===== src/rtl/imem_loader.sv =====
// ============================================================================
// Module  : imem_loader
// Brief   : Boot-time byte-stream program loader driving the instruction
//           memory write port; holds the CPU in reset while loading.
//           Optional checksum byte enabled by IMEM_LOADER_CHECKSUM_EN.
// Revision: 1.0 - initial release
// ============================================================================
`default_nettype none

module imem_loader #(
    parameter int WIDTH = 32,
    parameter int DEPTH = 1024
) (
    input  logic             clk,
    input  logic             rst_n,
    input  logic             start,
    input  logic             in_valid,
    input  logic [7:0]       in_data,
    output logic             in_ready,
    output logic             wr_en,
    output logic [WIDTH-1:0] wr_addr,
    output logic [WIDTH-1:0] wr_data,
    output logic             cpu_hold,
    output logic             done,
    output logic             err
);

    typedef enum logic [2:0] {
        S_IDLE = 3'd0,
        S_HDR0 = 3'd1,
        S_HDR1 = 3'd2,
        S_DATA = 3'd3,
        S_CSUM = 3'd4,
        S_DONE = 3'd5,
        S_ERR  = 3'd6
    } state_t;

    localparam logic [15:0] c_depth = 16'(DEPTH);

`ifdef IMEM_LOADER_CHECKSUM_EN
    localparam state_t c_data_end = S_CSUM;
`else
    localparam state_t c_data_end = S_DONE;
`endif

    state_t           r_state;
    logic [15:0]      r_count;
    logic [15:0]      r_index;
    logic [1:0]       r_lane;
    logic [23:0]      r_lanes;
    logic             r_wr_en;
    logic [WIDTH-1:0] r_wr_addr;
    logic [WIDTH-1:0] r_wr_data;
    logic             r_hold;
    logic             r_err;
`ifdef IMEM_LOADER_CHECKSUM_EN
    logic [7:0]       r_sum;
`endif

    logic             w_take;
    logic [15:0]      w_count;
    logic [15:0]      w_index_nxt;

    assign in_ready    = (r_state == S_HDR0) || (r_state == S_HDR1) ||
                         (r_state == S_DATA) || (r_state == S_CSUM);
    assign w_take      = in_valid && in_ready;
    assign w_count     = {in_data, r_count[7:0]};
    assign w_index_nxt = r_index + 16'd1;

    always_ff @(posedge clk or negedge rst_n) begin
        if (!rst_n) begin
            r_state   <= S_IDLE;
            r_count   <= '0;
            r_index   <= '0;
            r_lane    <= '0;
            r_lanes   <= '0;
            r_wr_en   <= 1'b0;
            r_wr_addr <= '0;
            r_wr_data <= '0;
            r_hold    <= 1'b0;
            r_err     <= 1'b0;
`ifdef IMEM_LOADER_CHECKSUM_EN
            r_sum     <= '0;
`endif
        end else begin
            r_wr_en <= 1'b0;
            case (r_state)
                S_IDLE: begin
                    if (start) begin
                        r_state <= S_HDR0;
                        r_err   <= 1'b0;
                        r_hold  <= 1'b1;
                        r_index <= '0;
                        r_lane  <= '0;
`ifdef IMEM_LOADER_CHECKSUM_EN
                        r_sum   <= '0;
`endif
                    end
                end
                S_HDR0: begin
                    if (w_take) begin
                        r_count[7:0] <= in_data;
                        r_state      <= S_HDR1;
                    end
                end
                S_HDR1: begin
                    if (w_take) begin
                        r_count[15:8] <= in_data;
                        if (w_count > c_depth) begin
                            r_state <= S_ERR;
                            r_err   <= 1'b1;
                        end else if (w_count == 16'd0) begin
                            r_state <= c_data_end;
                        end else begin
                            r_state <= S_DATA;
                        end
                    end
                end
                S_DATA: begin
                    if (w_take) begin
`ifdef IMEM_LOADER_CHECKSUM_EN
                        r_sum <= r_sum + in_data;
`endif
                        // Lanes shift in from the top so three shifts leave {b2,b1,b0}.
                        if (r_lane == 2'd3) begin
                            r_wr_en   <= 1'b1;
                            r_wr_data <= WIDTH'({in_data, r_lanes});
                            r_wr_addr <= WIDTH'({r_index, 2'b00});
                            r_index   <= w_index_nxt;
                            r_lane    <= 2'd0;
                            if (w_index_nxt == r_count) begin
                                r_state <= c_data_end;
                            end
                        end else begin
                            r_lanes <= {in_data, r_lanes[23:8]};
                            r_lane  <= r_lane + 2'd1;
                        end
                    end
                end
`ifdef IMEM_LOADER_CHECKSUM_EN
                S_CSUM: begin
                    if (w_take) begin
                        if (in_data == r_sum) begin
                            r_state <= S_DONE;
                        end else begin
                            r_state <= S_ERR;
                            r_err   <= 1'b1;
                        end
                    end
                end
`endif
                S_DONE, S_ERR: begin
                    r_state <= S_IDLE;
                    r_hold  <= 1'b0;
                end
                default: begin
                    r_state <= S_IDLE;
                    r_hold  <= 1'b0;
                end
            endcase
        end
    end

    assign wr_en    = r_wr_en;
    assign wr_addr  = r_wr_addr;
    assign wr_data  = r_wr_data;
    assign cpu_hold = r_hold;
    assign done     = (r_state == S_DONE);
    assign err      = r_err;

endmodule

`default_nettype wire


===== config.mk =====
export PLATFORM = ihp-sg13g2
export DESIGN_NAME = imem_loader
export DESIGN_NICKNAME = d
export VERILOG_FILES = /design/src/rtl/imem_loader.sv
export SDC_FILE = /design/constraint.sdc
export NUM_CORES = 1
export LEC_CHECK = 0
export BUFFER_PORTS_ARGS = -buffer_cell sg13g2_buf_2
export CAP_MARGIN = 40
export CORE_ASPECT_RATIO = 0.6
export CORE_UTILIZATION = 31
export CTS_CLUSTER_DIAMETER = 200
export DETAILED_ROUTE_END_ITERATION = 8
export GPL_ROUTABILITY_DRIVEN = 0
export PLACE_DENSITY = 0.56
export SLEW_MARGIN = 20
export SYNTH_ARGS = -nofsm -noshare
export SYNTH_HDL_FRONTEND = slang
export SYNTH_SLANG_ARGS = --single-unit

===== constraint.sdc =====
create_clock -name clk -period 1.3 [get_ports clk]
set_input_delay 0.325 -clock clk [delete_from_list [all_inputs] [get_ports clk]]
set_output_delay 0.325 -clock clk [all_outputs]
set_load 0.01 [all_outputs]

==> results of run 1 <==
## worst paths after layout
kind,startpoint,end,slack [ns],cells past startpoint
setup / recovery,r_index[2],r_state[2],-0.15,10
hold / removal,start,cpu_hold,0.23,3
setup reg to reg,r_index[2],r_state[2],-0.15,10
hold reg to reg,wr_addr[11],wr_addr[11],0.28,2
max in group asynchronous,rst_n,err,0.55,3
min in group asynchronous,rst_n,r_lanes[3],0.29,1
## metal layers
layer,track usage [%],share of wire (%),vias to the layer above
Metal1,-,-,2019
Metal2,12.0,49,1677
Metal5,0,0,-
Metal3,10.5,50,49
Metal4,0,1.3,0
## registers in the layout, summed over array words and instances (netlist names)
name      count
wr_data      32
r_count      16
r_state       3
r_lane        2
r_index      16
cpu_hold      1
wr_addr      16
err           1
r_lanes      24
wr_en         1
## worst register-to-register path, stage delays in order (launching register included)
cell and delay [ns]:
dfrbpq_1 0.19, buf_2 0.12, nand3_1 0.14, buf_1 0.12, nor2_1 0.09, buf_2 0.12
o21ai_1 0.05, and3_1 0.09, a21o_1 0.12, or3_1 0.15, a221oi_1 0.12
## through the flow
| step | utilization, % | setup slack [ns] | hold WS [ns] |
|---|---|---|---|
| after floorplan | - | -0.0998 | 0.287 |
| after global placement | 36.2 | -0.172 | 0.277 |
| after detailed placement | 36.2 | -0.173 | 0.276 |
| after CTS | 38.9 | -0.130 | 0.239 |
| after global routing | 39.2 | -0.275 | 0.214 |
| final | 39.2 | -0.153 | 0.232 |
## synth_stat cells (5+ instances only)
| master | instances | area [sq um] |
|---|---|---|
| xor2_1 | 6 | 87.1 |
| and2_1 | 5 | 45.4 |
| nand4_1 | 9 | 98.0 |
| buf_2 | 8 | 72.6 |
| buf_1 | 34 | 247 |
| nand3_1 | 13 | 118 |
| nand2_1 | 24 | 174 |
| or2_1 | 6 | 54.4 |
| a21oi_1 | 25 | 227 |
| nand3b_1 | 7 | 88.9 |
| nor4_1 | 6 | 65.3 |
| dfrbpq_1 | 112 | 5490 |
| xnor2_1 | 10 | 145 |
| buf_8 | 6 | 142 |
| nor2_1 | 15 | 109 |
| o21ai_1 | 39 | 354 |
| mux2_1 | 83 | 1510 |
| inv_1 | 19 | 103 |
| nor3_1 | 7 | 63.5 |
## layout make-up
type,count,area (sq um)
clock buffers,17,749
repair buffers,191,1770
tie cells,16,116
multi-input cells,283,3530
inverters,19,105
flip-flops and latches,112,5490
fillers,1827,18200
## where the power goes
part / switching (uW) / total (uW) / internal [uW]
combinational: 937 / 2140 / 1200
clock: 941 / 2780 / 1840
sequential: 461 / 6500 / 6040
## cells by family (layout without fill, tap and decap cells)
group           count (synthesis)  count (layout)  share of synthesized area [%]
simple gates                  113             113                           11.3
flops                         112             112                           57.2
mux                            83              83                           15.7
compound gates                 71              71                           7.00
buf+inv                        70             227                           6.34
xor+xnor                       16              16                           2.42
other cells                     1              16                         0.0757
## what timing repair did
item,in CTS,in global routing
setup buffers,5,5
cloned,0,0
pin swaps,12,7
hold buffers,0,0
gates resized for setup,9,15
hold endpoints to repair,0,0
endpoints found under the setup margin,4,49
==> impl_metrics.py, run 1 <==
metrics = {
    "worst_setup_path": {
        "crit_type": "flop to flop",
        "crit_buf_inv": 3,
        "critPathMostFrequentCell": "buf_2",
        "cp_top_family": "simple AND/OR/NAND/NOR gates",
        "start_kind": "flop",
        "cpPeakStageDelay_ns": 0.19,
        "cp_cell_sequence": "buf_2 -> nand3_1 -> buf_1 -> nor2_1 -> buf_2 -> o21ai_1 -> and3_1 -> a21o_1 -> or3_1 -> a221oi_1",
        "crit_slowest_cell": "dfrbpq_1",
        "cp-end-kind": "flop",
        "arrival_ns": 1.61,
        "worstPathRequired_ns": 1.46,
        "worstPathMaxFanout": 6,
    },
    "place": {
        "place_inst": 612,
        "place_hpwl_microns": 14700,
        "port_buffers": 64,
        "placed_area_sq_um": 10900,
    },
    "timing": {
        "fin_ws_ns": -0.153,
        "grt_setup_unrepaired": "true",
        "finalCriticalPeriod_ns": 1.45,
        "clock_skew_ns": 0.00262,
        "max_freq_ghz": 0.688,
        "worst_pin_slew_ns": 0.222,
        "slew_headroom_pct": 91.1,
        "setup_viol": 2,
        "drv_fanout": 1,
        "period_share_pct": 112,
        "finalMaxSlewViolations": 0,
        "setup_tns_ns": -0.260,
        "hold_viol_final": 0,
    },
    "floorplan": {
        "taps": 0,
        "coreArea_sq_um": 30000,
        "rows": 35,
        "die-area_sq_um": 44900,
        "die_y_microns": 171,
        "initial_utilization_pct": 32.0,
        "die_x_microns": 262,
        "pin_count": 81,
    },
    "pwr": {
        "leakage_uw": 1.22,
        "ir_worst_vdd_uv": 14700,
        "power_density_nw_per_um2": 972,
        "power_uw": 11400,
    },
    "finish": {
        "layout-drive-gt1-share_pct": 22.3,
        "stdcell_area_sq_um": 11800,
        "synthToLayoutAreaGrowth_pct": 22.6,
        "layoutNonFillerInstCount": 638,
        "mostFrequentLayoutCells": "dfrbpq_1 (111), buf_2 (89), mux2_1 (83), buf_1 (83), o21ai_1 (39)",
        "final_nets": 652,
        "diodes": 0,
        "mostFrequentLayoutCell": "dfrbpq_1",
    },
    "global_routing": {
        "grt_pass1_vias": 4134,
        "antenna_found_initial": 0,
        "track_usage_pct": 5.60,
        "grt_max_degree": 17,
        "gr-total-overflow": 0,
        "grt_pass1_wl_microns": 28500,
    },
    "clock_network": {
        "cts_sinks": 112,
        "cts_tree": "done",
        "clockBufferDepth": 2,
        "clockRootBuffer": "buf_8",
        "cts.htree.levels": 4,
        "clock_latency_ns": 0.30,
        "numCtsBuffers": 17,
        "path_clk_slew_ns": 0.03,
    },
    "detailed_routing": {
        "wl_per_cell_microns": 29.3,
        "drtPass1Iterations": 4,
        "ant_nets": 0,
        "wl_metal2_microns": 9080,
        "routed_via_density": 5.87,
        "drc": 0,
        "dr_wl_metal4_microns": 244,
        "vias": 3745,
        "drtIter0Drc": 158,
        "metal3_length_microns": 9380,
        "wl_microns": 18700,
    },
    "run_status": {
        "violations": "fanout limit, setup timing",
        "status": "complete, but fails checks",
    },
    "flow_run": {
        "cap_violations": 0,
    },
    "yosys": {
        "synthCells": 466,
        "ys_seq_area_share_pct": 57.2,
        "synth_cell_types": 34,
        "netlist_area_sq_um": 9590,
        "avgSynthCellArea_sq_um": 20.6,
        "yosysWarnings": 1,
        "synth-seq-cells": 112,
        "ys.flop_type": "dfrbpq_1",
    },
    "min_path": {
        "min_path_type": "primary input to flop",
    },
}
Note: power is estimated with default switching activity, not from simulation.
==> run 2: changes to the inputs <==
--- a/config.mk
+++ b/config.mk
@@ -5,7 +5,7 @@
 export SDC_FILE = /design/constraint.sdc
 export NUM_CORES = 1
 export LEC_CHECK = 0
-export BUFFER_PORTS_ARGS = -buffer_cell sg13g2_buf_2
+export BUFFER_PORTS_ARGS = -buffer_cell sg13g2_buf_4
 export CAP_MARGIN = 40
 export CORE_ASPECT_RATIO = 0.6
 export CORE_UTILIZATION = 31
==> impl_metrics.py, run 2 (same netlist as run 1, synthesis figures left out) <==
metrics = {
    "worst_setup_path": {
        "cpPeakStageDelay_ns": 0.19,
        "arrival_ns": 1.63,
        "cp-end-kind": "flop",
        "crit_slowest_cell": "dfrbpq_2",
        "rr_worst_depth": 8,
        "start_kind": "flop",
        "crit_type": "flop to flop",
        "worstPathRequired_ns": 1.46,
        "cp_top_family": "simple AND/OR/NAND/NOR gates",
        "critPathMostFrequentCell": "nand4_1",
        "r2r-end": "r_state[2]",
        "r2r_start": "r_index[6]",
        "worstPathMaxFanout": 3,
        "crit_buf_inv": 1,
        "cp_cell_sequence": "nand4_1 -> buf_2 -> or2_2 -> nor2_2 -> xnor2_1 -> nand4_1 -> or3_1 -> a221oi_1",
        "reg2reg_setup_slack_ns": -0.18,
    },
    "global_routing": {
        "grt_pass1_wl_microns": 29100,
        "antenna_found_initial": 0,
        "track_usage_pct": 5.64,
        "grt_pass1_vias": 4163,
        "grt_max_degree": 17,
        "gr-total-overflow": 0,
    },
    "timing": {
        "worst_pin_slew_ns": 0.264,
        "grt_setup_unrepaired": "true",
        "hold_viol_final": 0,
        "finalMaxSlewViolations": 0,
        "finalCriticalPeriod_ns": 1.48,
        "drv_fanout": 1,
        "max_freq_ghz": 0.677,
        "period_share_pct": 114,
        "clock_skew_ns": 0.00682,
        "holdWs_ns": 0.235,
        "fin_ws_ns": -0.177,
        "setup_tns_ns": -0.327,
        "slew_headroom_pct": 89.5,
        "setup_viol": 2,
    },
    "detailed_routing": {
        "wl_per_cell_microns": 29.1,
        "ant_nets": 0,
        "vias": 3816,
        "drtIter0Drc": 114,
        "drc": 0,
        "wl_metal2_microns": 9090,
        "metal3_length_microns": 9500,
        "wl_microns": 18700,
        "routed_via_density": 5.93,
        "drtPass1Iterations": 4,
        "dr_wl_metal4_microns": 137,
    },
    "floorplan": {
        "die_y_microns": 171,
        "initial_utilization_pct": 32.0,
        "die-area_sq_um": 44900,
        "coreArea_sq_um": 30000,
        "die_x_microns": 262,
        "pin_count": 81,
        "rows": 35,
        "taps": 0,
    },
    "clock_network": {
        "cts_tree": "done",
        "clockBufferDepth": 2,
        "clockRootBuffer": "buf_8",
        "clock_latency_ns": 0.30,
        "cts_sinks": 112,
        "path_clk_slew_ns": 0.03,
        "numCtsBuffers": 17,
        "cts.htree.levels": 4,
        "cts-hold-fix-buffers": 0,
    },
    "finish": {
        "final_util_pct": 40.7,
        "synthToLayoutAreaGrowth_pct": 27.3,
        "largest_reg_flops": 32,
        "mostFrequentLayoutCells": "dfrbpq_1 (108), buf_1 (86), mux2_1 (83)",
        "nFillCells": 1767,
        "diodes": 0,
        "mostFrequentLayoutCell": "dfrbpq_1",
        "final_nets": 658,
        "layout-drive-gt1-share_pct": 23.9,
        "stdcell_area_sq_um": 12200,
    },
    "pwr": {
        "power_uw": 11600,
        "leakage_uw": 1.21,
        "power_density_nw_per_um2": 950,
        "ir_worst_vdd_uv": 14700,
    },
    "min_path": {
        "min_to": "cpu_hold",
        "holdPathStages": 3,
        "min_path_type": "primary input to flop",
        "holdCritStartpoint": "start",
    },
    "run_status": {
        "violations": "fanout limit, setup timing",
        "status": "complete, but fails checks",
    },
    "place": {
        "port_buffers": 64,
        "place_hpwl_microns": 14800,
        "placed_area_sq_um": 11300,
    },
    "flow_run": {
        "cap_violations": 0,
    },
}
[run 2: cell types whose count changed in the layout (fill, tap and decap cells not counted), sizes merged]
cell and change:
buf +6
[run 2: per-stage QoR]
step | std cells | worst slack, ns
2_1_floorplan | 481 | -0.0998
4_1_cts | 638 | -0.172
3_5_place_dp | 619 | -0.222
3_3_place_gp | 618 | -0.112
5_1_grt | 644 | -0.303
6_report | 644 | -0.177
[run 2: cell type report]
class	instances	area, sq um	share of cell area [%]
flip-flops and latches	112	5490	45.0
clock buffers	17	749	6.14
tie cells	16	116	0.951
inverters	19	107	0.877
multi-input cells	283	3560	29.2
repair buffers	197	2180	17.9
[run 2: timing repair]
action                     4_1_cts  5_1_grt
resized for setup                8       27
pin swaps                        5       18
setup endpoints to repair       12       41
setup buffers                    2        7
[run 2: tightest hold or removal path: stages]
cell and delay [ns]:
buf_4 0.06, nand2_2 0.04, a21oi_1 0.06
[run 2: how the worst max path moves through the flow]
stage / start / end / cells past startpoint / slack, ns
after global placement: r_index[2] / r_state[2] / 8 / -0.11
after detailed placement: in_valid / r_index[7] / 10 / -0.22
after global routing: r_index[2] / r_state[1] / 11 / -0.30
after floorplan: r_index[3] / r_state[2] / 9 / -0.1
after CTS: r_index[7] / r_state[1] / 11 / -0.17
final: r_index[6] / r_state[2] / 8 / -0.18
[run 2: power by group]
part	switching (uW)	total [uW]	internal, uW
Combinational	933	2260	1330
Clock	962	2800	1840
Sequential	480	6530	6050
Total	2370	11600	9220
[run 2: metal layers]
layer	vias to the layer above	share of wire, %	GRT usage [%]
Metal5	-	0	0
Metal4	0	0.73	0
Metal3	35	51	10.6
Metal2	1742	49	12.1
Metal1	2039	-	-
==> run 3: changes to the inputs <==
--- a/config.mk
+++ b/config.mk
@@ -5,6 +5,7 @@
 export SDC_FILE = /design/constraint.sdc
 export NUM_CORES = 1
 export LEC_CHECK = 0
+export ABC_AREA = 1
 export BUFFER_PORTS_ARGS = -buffer_cell sg13g2_buf_4
 export CAP_MARGIN = 40
 export CORE_ASPECT_RATIO = 0.6
@@ -12,6 +13,7 @@
 export CTS_CLUSTER_DIAMETER = 200
 export DETAILED_ROUTE_END_ITERATION = 8
 export GPL_ROUTABILITY_DRIVEN = 0
+export HOLD_SLACK_MARGIN = 0.08
 export PLACE_DENSITY = 0.56
 export SLEW_MARGIN = 20
 export SYNTH_ARGS = -nofsm -noshare
==> impl_metrics.py, run 3 <==
metrics = {
    "worst_setup_path": {
        "worstPathMaxFanout": 3,
        "worstPathRequired_ns": 1.48,
        "crit_type": "flop to flop",
        "crit_slowest_cell": "dfrbpq_2",
        "cp-end-kind": "flop",
        "start_kind": "flop",
        "crit_buf_inv": 2,
        "cp_cell_sequence": "nand3_1 -> nor3_2 -> nand4_1 -> buf_1 -> nor3_2 -> nand3_1 -> buf_4 -> nor3_2 -> nand3_1 -> nand2_2 -> nand2_2 -> nand2_2 -> nand3_1 -> nand2_2 -> nand2_2 -> nand2_2 -> nand2_2",
        "arrival_ns": 2.01,
        "cp_top_family": "simple AND/OR/NAND/NOR gates",
        "critPathMostFrequentCell": "nand2_2",
        "cpPeakStageDelay_ns": 0.18,
    },
    "timing": {
        "max_freq_ghz": 0.547,
        "setup_tns_ns": -1.90,
        "finalCriticalPeriod_ns": 1.83,
        "hold_viol_final": 0,
        "worst_pin_slew_ns": 0.274,
        "fin_ws_ns": -0.529,
        "slew_headroom_pct": 89.1,
        "finalMaxSlewViolations": 0,
        "drv_fanout": 1,
        "period_share_pct": 141,
        "grt_setup_unrepaired": "true",
        "setup_viol": 7,
        "clock_skew_ns": 0.00500,
    },
    "detailed_routing": {
        "drtPass1Iterations": 4,
        "vias": 4185,
        "drtIter0Drc": 219,
        "wl_microns": 18500,
        "routed_via_density": 5.45,
        "wl_per_cell_microns": 24.1,
        "drc": 0,
        "ant_nets": 0,
    },
    "clock_network": {
        "cts_tree": "done",
        "cts.htree.levels": 4,
        "clock_latency_ns": 0.30,
        "path_clk_slew_ns": 0.03,
        "clockRootBuffer": "buf_8",
        "cts_sinks": 112,
        "clockBufferDepth": 2,
        "numCtsBuffers": 17,
    },
    "yosys": {
        "ys.flop_type": "dfrbpq_1",
        "synth_top_area_share_pct": 59.9,
        "synth_cell_types": 24,
        "synthCells": 551,
        "synth-seq-cells": 112,
        "avgSynthCellArea_sq_um": 16.6,
        "yosysWarnings": 1,
        "synth_common_cells": "dfrbpq_1 (112), nand2_1 (107), inv_1 (62), nor2_1 (60), o21ai_1 (57)",
        "netlist_top_cells_area": "dfrbpq_1 (60%), nand2_1 (8.5%), o21ai_1 (5.6%)",
        "synth.largest_area_cell": "dfrbpq_1",
        "netlist_area_sq_um": 9170,
        "ys_seq_area_share_pct": 59.9,
        "synth_most_common_cell": "dfrbpq_1",
    },
    "floorplan": {
        "taps": 0,
        "rows": 34,
        "die-area_sq_um": 43200,
        "die_x_microns": 257,
        "die_y_microns": 168,
        "initial_utilization_pct": 32.2,
        "pin_count": 81,
        "coreArea_sq_um": 28400,
    },
    "finish": {
        "mostFrequentLayoutCells": "buf_1 (124), dfrbpq_1 (108), nand2_1 (100)",
        "mostFrequentLayoutCell": "buf_1",
        "layout-drive-gt1-share_pct": 19.9,
        "final_nets": 768,
        "diodes": 0,
        "synthToLayoutAreaGrowth_pct": 30.8,
        "layoutNonFillerInstCount": 768,
        "largest_reg_flops": 32,
        "final_util_pct": 42.2,
    },
    "run_status": {
        "status": "complete, but fails checks",
        "violations": "fanout limit, setup timing",
    },
    "global_routing": {
        "track_usage_pct": 5.79,
        "grt_pass1_wl_microns": 29200,
        "antenna_found_initial": 0,
        "grt_pass1_vias": 4507,
        "gr-total-overflow": 0,
        "grt_max_degree": 17,
    },
    "min_path": {
        "min_path_type": "flop to flop",
    },
    "pwr": {
        "leakage_uw": 1.11,
        "power_density_nw_per_um2": 1090,
        "ir_worst_vdd_uv": 29200,
    },
    "place": {
        "place_hpwl_microns": 14600,
        "port_buffers": 64,
        "place_inst": 729,
    },
    "flow_run": {
        "cap_violations": 0,
    },
}
-- run 3: cell types whose count changed after synthesis, moves of 6 or more --
cell	change
nand2_1	+83
mux2_1	-75
nor2_1	+45
inv_1	+43
o21ai_1	+18
a21oi_1	+17
nand2_2	+10
buf_2	-8
nand3b_1	-7
buf_8	-6
or2_1	-6
-- run 3: cell families after synthesis --
| logic type | Yosys count | share of synthesized area [%] |
|---|---|---|
| AOI/OAI and AO/OA | 102 | 10.2 |
| DFF | 112 | 59.9 |
| other | 1 | 0.0792 |
| and+or+nand+nor | 214 | 18.5 |
| muxes | 8 | 1.58 |
| buffers and inverters | 101 | 7.68 |
| xor gates and xnor gates | 13 | 2.06 |
-- run 3: worst min-delay path: stages, from the launching register on --
cell      delay (ns)
dfrbpq_1        0.17
nand2_1         0.04
o21ai_1         0.04
-- run 3: final timing paths --
check | endpoint | slack (ns) | cells after the start | from
min in group asynchronous | wr_data[16] | 0.37 | 2 | rst_n
hold / removal | r_lanes[10] | 0.29 | 2 | r_lanes[10]
hold reg to reg | r_lanes[10] | 0.29 | 2 | r_lanes[10]
max in group asynchronous | r_lanes[11] | 0.66 | 3 | rst_n
setup / recovery | r_state[1] | -0.53 | 17 | r_index[0]
setup reg to reg | r_state[1] | -0.53 | 17 | r_index[0]
-- run 3: what timing repair did --
item,CTS,global route
pin swaps,5,7
setup buffers,2,6
gates resized for setup,6,21
endpoints found under the setup margin,36,73
hold buffers,0,0
-- run 3: power breakdown --
group / total (uW) / switching, uW / internal [uW]
combinational: 3060 / 1490 / 1570
sequential: 7060 / 525 / 6540
clock: 2990 / 1020 / 1960
-- run 3: final cells by class --
class / count / area, sq um
Inverter: 62 / 348
Sequential cell: 112 / 5490
Tie cell: 16 / 116
Fill cell: 1725 / 16400
Multi-Input combinational cell: 337 / 3020
Clock buffer: 31 / 851
Timing Repair Buffer: 210 / 2160
-- run 3: stage by stage --
stage	instance area (sq um)	total power [uW]	hold slack, ns	setup WS (ns)
floorplan	9290	8470	0.268	-0.466
global placement	11000	10100	0.278	-0.456
detailed placement	11000	10200	0.283	-0.597
CTS	11900	13200	0.280	-0.556
global route	12000	13800	0.298	-0.734
finish	12000	13100	0.287	-0.529
-- run 3: per-layer routing --
| layer | part of all wire, % | global-route usage (%) | routed length (microns) |
|---|---|---|---|
| Metal5 | 0 | 0 | 0 |
| Metal4 | 1.6 | 0 | 304 |
| Metal3 | 49 | 10.4 | 8990 |
| Metal2 | 50 | 12.9 | 9200 |
